**config.mk**
```make
export PLATFORM = ihp-sg13g2
export DESIGN_NAME = tmul_row_sequencer
export DESIGN_NICKNAME = d
export VERILOG_FILES = /design/src/rtl/tmul_row_sequencer.sv
export SDC_FILE = /design/constraint.sdc
export NUM_CORES = 1
export LEC_CHECK = 0
export ABC_AREA = 1
export BUFFER_PORTS_ARGS = -buffer_cell sg13g2_buf_2
export CORE_MARGIN = 35
export CORE_UTILIZATION = 55
export CTS_BUF_LIST = sg13g2_buf_4
export CTS_CLUSTER_SIZE = 6
export DETAILED_ROUTE_END_ITERATION = 16
export GPL_ROUTABILITY_DRIVEN = 0
export GPL_TIMING_DRIVEN = 0
export PLACE_DENSITY = 0.9
export SETUP_SLACK_MARGIN = 0.02
export SKIP_LAST_GASP = 1
export SLEW_MARGIN = 20
export SYNTH_ARGS = -nofsm -noshare
export SYNTH_HDL_FRONTEND = slang
export SYNTH_SLANG_ARGS = --single-unit
```
**constraint.sdc**
```tcl
create_clock -name clk -period 2.87 [get_ports clk]
set_clock_uncertainty 0.05 [all_clocks]
set_input_delay 0.1435 -clock clk [delete_from_list [all_inputs] [get_ports clk]]
set_output_delay 0.1435 -clock clk [all_outputs]
set_load 0.01 [all_outputs]
```
**src/rtl/tmul_row_sequencer.sv**
```systemverilog
`timescale 1ns/1ps
`default_nettype none
// ============================================================================
// Module   : tmul_row_sequencer
// Purpose  : Streams up to N_ROWS B-tile rows into the Booth/FMA datapath,
//            then waits out the datapath latency before signalling completion.
// Revision : 1.0 - initial release
// ============================================================================
module tmul_row_sequencer #(
    parameter int N_ROWS   = 16,
    parameter int PIPE_LAT = 3
) (
    input  logic         clk,
    input  logic         rst_n,
    input  logic         start,
    input  logic         abort,
    input  logic [1:0]   mode,
    input  logic [4:0]   k_len,
    input  logic         b_valid,
    output logic         b_ready,
    input  logic [255:0] b_row,
    output logic         dp_valid,
    input  logic         dp_ready,
    output logic [255:0] dp_row,
    output logic [3:0]   dp_idx,
    output logic [1:0]   dp_mode,
    output logic         dp_first,
    output logic         dp_last,
    output logic         busy,
    output logic         done,
    output logic         err
);

    localparam int              C_DW         = (PIPE_LAT > 1) ? $clog2(PIPE_LAT) : 1;
    localparam logic [5:0]      C_MAX_ROWS   = 6'(N_ROWS);
    localparam logic [C_DW-1:0] C_DRAIN_INIT = C_DW'(PIPE_LAT - 1);

    typedef enum logic [1:0] {
        S_IDLE  = 2'd0,
        S_ISSUE = 2'd1,
        S_DRAIN = 2'd2,
        S_DONE  = 2'd3
    } state_t;

    state_t          r_state;
    logic [4:0]      r_cnt;
    logic [4:0]      r_k_len;
    logic [C_DW-1:0] r_drain;

    logic w_cfg_legal;
    logic w_load;
    logic w_accept;

    assign w_cfg_legal = (mode != 2'b11) && (k_len != 5'd0) && ({1'b0, k_len} <= C_MAX_ROWS);

    // The output register may be refilled in the same cycle it is drained.
    assign b_ready  = (r_state == S_ISSUE) && (r_cnt < r_k_len) && (!dp_valid || dp_ready);
    assign w_load   = b_valid && b_ready;
    assign w_accept = dp_valid && dp_ready;
    assign busy     = (r_state != S_IDLE);

    always_ff @(posedge clk or negedge rst_n) begin
        if (!rst_n) begin
            r_state  <= S_IDLE;
            r_cnt    <= 5'd0;
            r_k_len  <= 5'd0;
            r_drain  <= '0;
            dp_valid <= 1'b0;
            dp_row   <= '0;
            dp_idx   <= 4'd0;
            dp_mode  <= 2'b00;
            dp_first <= 1'b0;
            dp_last  <= 1'b0;
            done     <= 1'b0;
            err      <= 1'b0;
        end else begin
            done <= 1'b0;
            if ((r_state != S_IDLE) && abort) begin
                r_state  <= S_IDLE;
                r_cnt    <= 5'd0;
                r_drain  <= '0;
                dp_valid <= 1'b0;
            end else begin
                case (r_state)
                    S_IDLE: begin
                        if (start) begin
                            if (w_cfg_legal) begin
                                dp_mode <= mode;
                                r_k_len <= k_len;
                                err     <= 1'b0;
                                r_cnt   <= 5'd0;
                                r_state <= S_ISSUE;
                            end else begin
                                // Rejected configuration still completes so software is not left waiting.
                                err  <= 1'b1;
                                done <= 1'b1;
                            end
                        end
                    end
                    S_ISSUE: begin
                        if (w_load) begin
                            dp_row   <= b_row;
                            dp_idx   <= r_cnt[3:0];
                            dp_first <= (r_cnt == 5'd0);
                            dp_last  <= (r_cnt == r_k_len - 5'd1);
                            dp_valid <= 1'b1;
                            r_cnt    <= r_cnt + 5'd1;
                        end else if (dp_ready) begin
                            dp_valid <= 1'b0;
                        end
                        if (w_accept && dp_last) begin
                            r_state <= S_DRAIN;
                            r_drain <= C_DRAIN_INIT;
                        end
                    end
                    S_DRAIN: begin
                        if (r_drain == '0) begin
                            r_state <= S_DONE;
                            done    <= 1'b1;
                        end else begin
                            r_drain <= r_drain - C_DW'(1);
                        end
                    end
                    S_DONE: begin
                        r_state <= S_IDLE;
                    end
                    default: begin
                        r_state <= S_IDLE;
                    end
                endcase
            end
        end
    end

endmodule
`default_nettype wire

```
==> metrics.md, run 1 <==
| Metric | Value |
|---|---|
| Outcome | completed |
| Syn nets | ~1500 |
| Post-Syn Instances | between 1000 and 1500 |
| Dpl cells | between 1500 and 2000 |
| Syn Std Cell Area | around 0.022 mm^2 |
| Fill count | between 1000 and 1500 |
| Worst setup path start | r_state[0] |
| Pin count of the biggest net entering global routing | 9 |
| Die width | 272 um |
| Drt via density | roughly 6.7 |
| Port Buffers | 536 |
| Commonest non-fill, non-tap cell in the layout | buf_2 |
| MaxCap Viol Count | 0 |
| DRT Metal2 WL | between 40000 and 50000 um |
| Die Area | 0.0738 mm^2 |
| Post-route ant nets | 0 |
| Slew HR | 81.1% |
| Dpl cell area | roughly 0.028 mm^2 |
| Worst EP required | just over 3000 ps |
| Leakage power | slightly below 800 nW |
| Critical path class | register to register |
| Post-DP HPWL | 60000 um |
| Syn Area/Cell | between 15 and 20 um^2 |
| Worst Min Path Start | abort |
| Final non-filler cell area | 0.0333 mm^2 |
| Nets@finish | about 2500 |
| Vias in the first global route | ~14000 |
| Clock transition at path regs | around 50 ps |
| Sequential fraction of the synthesis area | 61.6% |
| Max Buffers Root-to-Sink | 3 |
| RSZ-0062 raised after global routing | no |
| TritonCTS buffer count | 58 |
| Metal4 wire len | between 10000 and 15000 um |
| WL per Instance | roughly 44 um |
| Fin crit share | between 90% and 100% |
| Total wire length | between 90000 and 100000 um |
| Fmax achieved | approximately 0.38 GHz |
| Starting Density | 56.6% |
| Yosys reg bits | 281 |
| Worst path arrival time | approximately 2900 ps |
| Area growth syn-to-layout | 49.1% |
| Worst-path maximum fanout | 8 |
| Pins over their fanout limit | 0 |
| Worst Max-Slew Pin Slew | about 470 ps |
| IO Pins | about 540 |
| CTS H-tree lvls | 3 |
| GR Overflow Total | 0 |
| Vias | roughly 15000 |
| Synth top area share | between 60% and 70% |
| Final Hold Viols | 0 |
| Final min period | roughly 2700 ps |
| # rows | 52 |
| CTS sink count | between 200 and 300 |
| Synth top area cells | dfrbpq_1 (62%), o21ai_1 (11%), nand2_1 (9.5%), inv_1 (6.9%), buf_8 (4.9%) |
| Initial antenna violation count | 1 |
| DR pass1 iterations | 5 |
| Max rail drop VDD | 15.1 mV |
| DRC Markers | 0 |
| Ys Warns | 1 |
| R2r startpoint | r_state[0] |
| Cell taking the most area after synthesis | dfrbpq_1 |
| Type of the most critical hold path | primary input to register |
| Worst-Skew Late Latency | about 400 ps |
| Final setup vio count | 0 |
| Yosys cell types | 26 |
| Synth Flop Type | dfrbpq_1 |
| Crit end category | register |
| Metal3 WL | around 39000 um |
| Die span in y | around 270 um |
| # Taps | 0 |
| CORE AREA | about 0.040 mm^2 |
| Root Buffer Master | buf_4 |
| First-pass GRT wire length | roughly 130000 um |
| Startpoint Class | register |
| Fin cells | between 2000 and 2500 |
| Final Max Tran Viols | 0 |
| Share of cells above drive strength 1 | between 30% and 40% |
| Commonest cells after routing, fill and taps aside | buf_2 (537), inv_1 (295), nand2_1 (293) |
| PD cells | approximately 470 mW/mm^2 |
| TritonCTS clock tree | done |
| Initial DRC Count | between 2000 and 2500 |
| Total GRT Usage | between 15 and 20% |
==> area by class of cell <==
class | count | area (um^2) | area share, %
clock buffer | 65 | 943 | 2.83
timing repair buffer | 908 | 9970 | 29.9
antenna | 1 | 5.44 | 0.0163
buffer | 64 | 1690 | 5.08
multi-input combinational | 640 | 5330 | 16.0
inverter | 287 | 1570 | 4.71
sequential | 281 | 13800 | 41.3
clock inverter | 12 | 67.1 | 0.201
==> cells by family (layout without fill, tap and decap cells) <==
logic type             count (synthesis)  in the layout  share of synthesized area [%]
XOR/XNOR                               6              6                          0.390
other                                  0              1                              0
buffers and inverters                351           1336                           14.6
AO/OA/AOI/OAI                        287            287                           11.7
flip-flops                           281            281                           61.6
multiplexers                           2              2                          0.162
AND/OR/NAND/NOR                      345            345                           11.6
==> worst max-delay path, cell delays in order, from the launching register on <==
cell and delay (ps):
dfrbpq_1 230, inv_2 70, nor2_2 100, o21ai_1 90, a21oi_2 80, nand3_1 210, nor2_2 120, buf_8 110
buf_16 70, buf_1 370, buf_16 190, buf_2 300, buf_16 160, buf_1 220, o21ai_1 140
==> state kept, by name, summed over array words and instances, names as in the netlist, 2 cells and up <==
signal / count
dp_idx: 4
r_k_len: 5
dp_mode: 2
r_drain: 2
r_cnt: 5
r_state: 2
dp_row: 256
==> cells in the mapped netlist (all sizes together), types with 2 or more instances <==
| cell type | n |
|---|---|
| xnor2 | 3 |
| buf | 64 |
| mux2 | 2 |
| nor3 | 5 |
| nor2 | 25 |
| dfrbpq | 281 |
| nand3 | 12 |
| o21ai | 269 |
| xor2 | 3 |
| inv | 287 |
| nand2 | 297 |
| a21oi | 16 |
| nand2b | 2 |
| and2 | 2 |
==> where the power goes <==
group | total [W] | internal [W] | switching [W]
clock | 0.00193 | 0.000845 | 0.00108
sequential | 0.00878 | 0.00786 | 0.000915
combinational | 0.00493 | 0.00208 | 0.00286
==> metal layers <==
layer / share of wire, % / GRT usage (%) / vias up
Metal4: 14 / 3.73 / 64
Metal3: 39 / 22.8 / 1570
Metal5: 0.62 / 0.164 / -
Metal1: - / - / 6058
Metal2: 46 / 42.5 / 7342
==> what timing repair did <==
action / 4_1_cts / 5_1_grt
endpoints found under the setup margin: 0 / 64
setup buffers: 0 / 0
hold endpoints to repair: 267 / 0
resized for setup: 0 / 1
hold buffers: 265 / 0
==> path summary, 6_finish.rpt <==
check	cells past startpoint	slack, ps	end
worst max register to register	14	210	dp_row[74]
min in group asynchronous	3	280	dp_row[164]
max in group asynchronous	5	1690	dp_row[87]
worst min register to register	2	250	dp_row[41]
worst min-delay path	4	90	r_drain[0]
worst max-delay path	14	210	dp_row[74]
==> metrics by stage <==
| step | hold slack [ps] | utilization, % | power (W) | setup TNS, ps | setup WS (ps) |
|---|---|---|---|---|---|
| after floorplan | 191 | - | 0.0102 | 0 | 1650 |
| after global placement | 236 | 68.9 | 0.0126 | -218430 | -894 |
| after detailed placement | 238 | 70.8 | 0.0128 | 0 | 59.8 |
| after CTS | 19.8 | 84.3 | 0.0148 | 0 | 32.2 |
| after global routing | 48.7 | 84.3 | 0.0161 | 0 | 81.3 |
| final | 92.9 | 84.3 | 0.0156 | 0 | 211 |
Power figures use the tool's default switching activity.
==> inputs of run 2 (changes only) <==
==> constraint.sdc (replaced) <==
create_clock -name clk -period 2.87 [get_ports clk]
set_clock_uncertainty 0.05 [all_clocks]
set_input_delay 0.574 -clock clk [delete_from_list [all_inputs] [get_ports clk]]
set_output_delay 0.574 -clock clk [all_outputs]
set_load 0.01 [all_outputs]
==> run 2 against run 1 <==
- register-to-register slack better by 140 ps
- via count down 23%
- cell count shrank 12%
- clock power shrank 8%
- largest cell class unchanged
- highest routed layer unchanged
==> metrics.md, run 2 (synthesized netlist as in run 1, its figures left out) <==
| Metric | Value |
|---|---|
| GR Overflow Total | 0 |
| Crit path max-delay cell type | buf_1 |
| FF-to-FF setup slack | ~350 ps |
| CORE AREA | ~0.040 mm^2 |
| Final Hold Viols | 0 |
| IO Pins | approximately 540 |
| CTS sink count | 281 |
| Critical path, cell by cell | inv_4 > nor2_1 > a21oi_1 > nand2_2 > nand2_2 > nand3_1 > nor2_2 > buf_8 > buf_16 > buf_1 > buf_16 > buf_2 > buf_16 > buf_1 > o21ai_1 |
| Initial DRC Count | roughly 930 |
| Total wire length | approximately 72000 um |
| Die width | 272 um |
| Leakage power | approximately 910 nW |
| PostCTS Resize Cnt | 0 |
| Outcome | completed |
| Worst-Skew Late Latency | roughly 400 ps |
| Root Buffer Master | buf_4 |
| Startpoint Class | register |
| Post-DP HPWL | about 60000 um |
| Total GRT Usage | roughly an eighth |
| Fmax achieved | 0.397 GHz |
| Area growth syn-to-layout | 29.8% |
| Final worst slack | approximately 350 ps |
| Die Area | about 0.074 mm^2 |
| First-pass GRT wire length | about 99000 um |
| Port Buffers | around 540 |
| WL per Instance | roughly 36 um |
| Clock transition at path regs | 50 ps |
| Worst slack, placed | -210 ps |
| Total power | 0.0146 W |
| DR pass1 iterations | 4 |
| Max FFs per register | 256 |
| Cell family with most CP delay | buffers and inverters |
| Starting Density | 56.6% |
| Post-route ant nets | 0 |
| Critical path class | register to register |
| Hold WS | about 250 ps |
| RSZ-0062 raised after global routing | no |
| Vias in the first global route | about 12000 |
| Worst path arrival time | roughly 2700 ps |
| Share of cells above drive strength 1 | roughly 34% |
| # rows | 52 |
| Max rail drop VDD | roughly 13 mV |
| Die span in y | about 270 um |
| Worst EP required | roughly 3100 ps |
| Drt via density | between 5 and 6 |
| Largest Register | dp_row |
| # Taps | 0 |
| DRC Markers | 0 |
| Vias | approximately 12000 |
| Post-cts hold buffer count | 0 |
| Final Max Tran Viols | 0 |
| Commonest non-fill, non-tap cell in the layout | buf_2 |
| Diodes inserted | 0 |
| Crit end category | register |
| Dpl cells | roughly 1900 |
| Initial antenna violation count | 0 |
| Nets@finish | roughly 2200 |
| Worst-path maximum fanout | 8 |
| Post-CTS setup buffer count | 0 |
| Commonest cells after routing, fill and taps aside | buf_2 (537), inv_1 (295), nand2_1 (293) |
| Largest registers | dp_row: 256 flops, r_cnt: 5 flops, r_k_len: 5 flops |
| MaxCap Viol Count | 0 |
| Buf/Inv on CP | 8 |
| TritonCTS buffer count | just under 60 |
| Worst Max-Slew Pin Slew | between 400 and 500 ps |
| Fill count | 1612 |
| CTS H-tree lvls | 3 |
| Final min period | 2520 ps |
| Final setup vio count | 0 |
| Max Buffers Root-to-Sink | 3 |
| CP dominant cell by count | buf_16 |
| Fin cells | 1992 |
| Fin crit share | 87.7% |
| CP peak stage delay | ~350 ps |
| Pin count of the biggest net entering global routing | 9 |
| Type of the most critical hold path | register to register |
| PD cells | approximately 500 mW/mm^2 |
| Pins over their fanout limit | 0 |
| TritonCTS clock tree | done |
| Slew HR | 81.0% |
## run 2: cell count changes in the layout (fill, tap and decap cells not counted)
cell | previous run | this run
antennanp | 1 | 0
dlygate4sd3_1 | 265 | 0
## run 2: stage by stage
stage	cell area (um^2)	TNS, ps	utilization [%]
6_report	29000	0	73.4
4_1_cts	29000	0	73.4
5_1_grt	29000	0	73.4
2_1_floorplan	22400	0	-
3_3_place_gp	27200	-339400	68.9
3_5_place_dp	28000	-10390	70.8
## run 2: path summary, 6_finish.rpt
check,cells past startpoint,end,start
max,15,dp_row[81],r_cnt[2]
min,2,dp_row[96],dp_row[96]
max reg2reg,15,dp_row[81],r_cnt[2]
min reg2reg,2,dp_row[96],dp_row[96]
max in group asynchronous,5,dp_row[87],rst_n
min in group asynchronous,3,dp_row[8],rst_n
## run 2: layout make-up
cell class / count / area (um^2) / area share [%]
Clock buffer: 65 / 943 / 3.25
Inverter: 287 / 1570 / 5.42
Multi-Input combinational cell: 640 / 5330 / 18.4
Timing Repair Buffer: 643 / 5640 / 19.4
Buffer: 64 / 1690 / 5.84
Sequential cell: 281 / 13800 / 47.5
Clock inverter: 12 / 67.1 / 0.231
## run 2: where the power goes
part           switching, W  internal, W
registers          0.000691      0.00786
logic               0.00240      0.00188
clock network      0.000934     0.000842
## run 2: worst register-to-register path, stage by stage (launching register included)
cell and delay, ps:
dfrbpq_1 240, inv_4 50, nor2_1 50, a21oi_1 90, nand2_2 70, nand2_2 30, nand3_1 170, nor2_2 120
buf_8 110, buf_16 70, buf_1 350, buf_16 180, buf_2 300, buf_16 160, buf_1 200, o21ai_1 120
## run 2: per-layer routing
metal	wire length, um	global-route usage [%]
Metal2	36300	30.0
Metal3	32100	19.3
Metal4	4020	0.920
Metal5	101	0.0514
==> inputs of run 3 (changes only) <==
--- a/config.mk
+++ b/config.mk
@@ -8,16 +8,17 @@
 export ABC_AREA = 1
 export BUFFER_PORTS_ARGS = -buffer_cell sg13g2_buf_2
 export CORE_MARGIN = 35
-export CORE_UTILIZATION = 55
+export CORE_UTILIZATION = 51
 export CTS_BUF_LIST = sg13g2_buf_4
 export CTS_CLUSTER_SIZE = 6
 export DETAILED_ROUTE_END_ITERATION = 16
 export GPL_ROUTABILITY_DRIVEN = 0
 export GPL_TIMING_DRIVEN = 0
-export PLACE_DENSITY = 0.9
+export PLACE_DENSITY = 0.85
 export SETUP_SLACK_MARGIN = 0.02
 export SKIP_LAST_GASP = 1
 export SLEW_MARGIN = 20
 export SYNTH_ARGS = -nofsm -noshare
 export SYNTH_HDL_FRONTEND = slang
 export SYNTH_SLANG_ARGS = --single-unit
+export TNS_END_PERCENT = 20
==> constraint.sdc (replaced) <==
create_clock -name clk -period 2.7 [get_ports clk]
set_clock_uncertainty 0.05 [all_clocks]
set_input_delay 0.54 -clock clk [delete_from_list [all_inputs] [get_ports clk]]
set_output_delay 0.54 -clock clk [all_outputs]
set_load 0.01 [all_outputs]
==> run 3 against run 2 <==
- hold slack got worse by 8.1 ps
- cell count increased by 0.10%
- die area rose by 5.8%
- clock power grew 8%
- flip-flop and latch count stayed put
==> metrics.md, run 3 (synthesized netlist as in run 1, its figures left out) <==
| Metric | Value |
|---|---|
| R2r startpoint | r_cnt[2] |
| DRT Metal2 WL | ~35000 um |
| GR Overflow Total | 0 |
| Footprint of the multi-input gates | 0.00533 mm^2 |
| GRT busiest layer | Metal2 |
| Commonest non-fill, non-tap cell in the layout | buf_2 |
| GR Util Metal2 | 26.5% |
| Startpoint Class | register |
| Largest registers | dp_row: 256 flops, r_cnt: 5 flops, r_k_len: 5 flops |
| Crit end category | register |
| Largest Register | dp_row |
| Fill count | a little under 2000 |
| Initial DRC Count | 714 |
| Area growth syn-to-layout | 29.9% |
| Setup TNS | 0 ps |
| Final min period | between 2000 and 2500 ps |
| CTS H-tree lvls | 3 |
| Fin crit share | 84.0% |
| Worst-Skew Late Latency | about 400 ps |
| Type of the most critical hold path | primary input to register |
| Pin count of the biggest net entering global routing | 9 |
| Clock transition at path regs | 50 ps |
| Crit path max-delay cell type | buf_2 |
| RR Endpoint | dp_row[48] |
| Initial antenna violation count | 0 |
| First-pass GRT wire length | 96100 um |
| Total wire length | about 71000 um |
| CTS sink count | 281 |
| Worst Max-Slew Pin Slew | 493 ps |
| Leakage power | about 1100 nW |
| Vias in the first global route | around 11000 |
| Max Buffers Root-to-Sink | 3 |
| Metal4 wire len | between 2000 and 3000 um |
| Reg2Reg Depth | 15 |
| DRC Markers | 0 |
| CP dominant cell by count | buf_16 |
| MaxCap Viol Count | 0 |
| Outcome | completed |
| TritonCTS clock tree | done |
| Critical path class | register to register |
| RSZ-0062 raised after global routing | no |
| FF-to-FF setup slack | ~430 ps |
| CORE AREA | roughly 0.043 mm^2 |
| PD cells | around 530 mW/mm^2 |
| Die span in y | ~280 um |
| Worst path arrival time | 2480 ps |
| Worst Min Path Start | b_row[152] |
| Drt via density | approximately 5.7 |
| Share of cells above drive strength 1 | 34.2% |
| CP peak stage delay | about 290 ps |
| Critical path, cell by cell | inv_4 > nor2_1 > a21oi_1 > nand2_2 > nand2_2 > nand3_1 > nor2_2 > buf_8 > buf_16 > buf_2 > buf_16 > buf_2 > buf_16 > buf_1 > o21ai_1 |
| # rows | 54 |
| WL per Instance | around 35 um |
| Slew HR | 80.3% |
| # Taps | 0 |
| Metal3 WL | 32900 um |
| Post-DP HPWL | between 50000 and 60000 um |
| Post-route ant nets | 0 |
| Worst EP required | about 2900 ps |
| Total GRT Usage | ~11% |
| Vias | approximately 11000 |
| Total power | ~0.015 W |
| Die width | about 280 um |
| Fmax achieved | 0.441 GHz |
| Die Area | 0.0781 mm^2 |
| Final Max Tran Viols | 0 |
| Final setup vio count | 0 |
| Sequential cell area | 0.0138 mm^2 |
| DR pass1 iterations | 5 |
| Final Hold Viols | 0 |
| Worst Hold Depth | 3 |
| Port Buffers | between 500 and 600 |
| Metal3 Track Usage GR | between 10% and 20% |
| Hold Path End | dp_row[152] |
| TritonCTS buffer count | 59 |
| Worst-path maximum fanout | 8 |
| Nets@finish | 2246 |
| Root Buffer Master | buf_4 |
| Starting Density | 52.3% |
| Diodes inserted | 0 |
| Metal4 GRT Util | 0.638% |
| Max FFs per register | ~260 |
| Pins over their fanout limit | 0 |
| Commonest cells after routing, fill and taps aside | buf_2 (538), inv_1 (294), nand2_1 (293) |
| IO Pins | around 540 |
| Max rail drop VDD | roughly 9.3 mV |
## run 3: changes by cell type in the layout (fill, tap and decap cells not counted)
cell   change
inv_4      +2
buf_2      +1
inv_1      -1
## run 3: final cells by class
| class | count | share of cell area, % |
|---|---|---|
| flip-flops and latches | 281 | 47.4 |
| plain buffers | 64 | 5.84 |
| multi-input cells | 640 | 18.3 |
| repair buffers | 644 | 19.5 |
| clock inverters | 13 | 0.287 |
| clock buffers | 65 | 3.25 |
| inverters | 287 | 5.41 |
## run 3: layer usage
| layer | up-vias | part of all wire [%] |
|---|---|---|
| Metal1 | 5530 | - |
| Metal5 | - | 0.064 |
| Metal3 | 353 | 47 |
| Metal4 | 10 | 4.2 |
| Metal2 | 5449 | 49 |
## run 3: per-stage QoR
stage	hold WS, ps	worst slack, ps	instance area, um^2	utilization, %	instances
finish	240	431	29000	68.0	1994
global route	206	219	29000	68.0	1994
CTS	234	172	29000	68.0	1994
detailed placement	238	-316	28000	65.6	1916
global placement	235	-1520	27200	63.7	1808
floorplan	229	1230	22400	-	1272
## run 3: where the power goes
| group | switching (W) | total [W] | internal, W |
|---|---|---|---|
| Combinational | 0.00250 | 0.00450 | 0.00200 |
| Sequential | 0.000691 | 0.00905 | 0.00836 |
| Clock | 0.00102 | 0.00192 | 0.000901 |
| Total | 0.00421 | 0.0155 | 0.0113 |
## run 3: worst max-delay path: cells and delay by family (launching register included)
family / cells / cell delay, ps
buffers and inverters: 8 / 1240
and+or+nand+nor: 5 / 430
DFF: 1 / 240
AOI/OAI and AO/OA: 2 / 200
## run 3: worst max path at each step
stage                           from         end  slack [ps]  cells past startpoint
after floorplan                abort   dp_idx[1]        1230                      9
after global placement         rst_n  dp_row[98]       -1520                      1
after detailed placement    dp_ready   dp_row[1]        -320                     13
after CTS                   r_cnt[2]  dp_row[48]         170                     15
after global routing      r_k_len[1]   dp_row[5]         220                     16
final                       r_cnt[2]  dp_row[48]         430                     15
## run 3: repair_timing
| item | in CTS | in global routing |
|---|---|---|
| setup buffers | 0 | 0 |
| hold buffers | 0 | 0 |
| resized for setup | 1 | 1 |
| setup endpoints to repair | 64 | 3 |
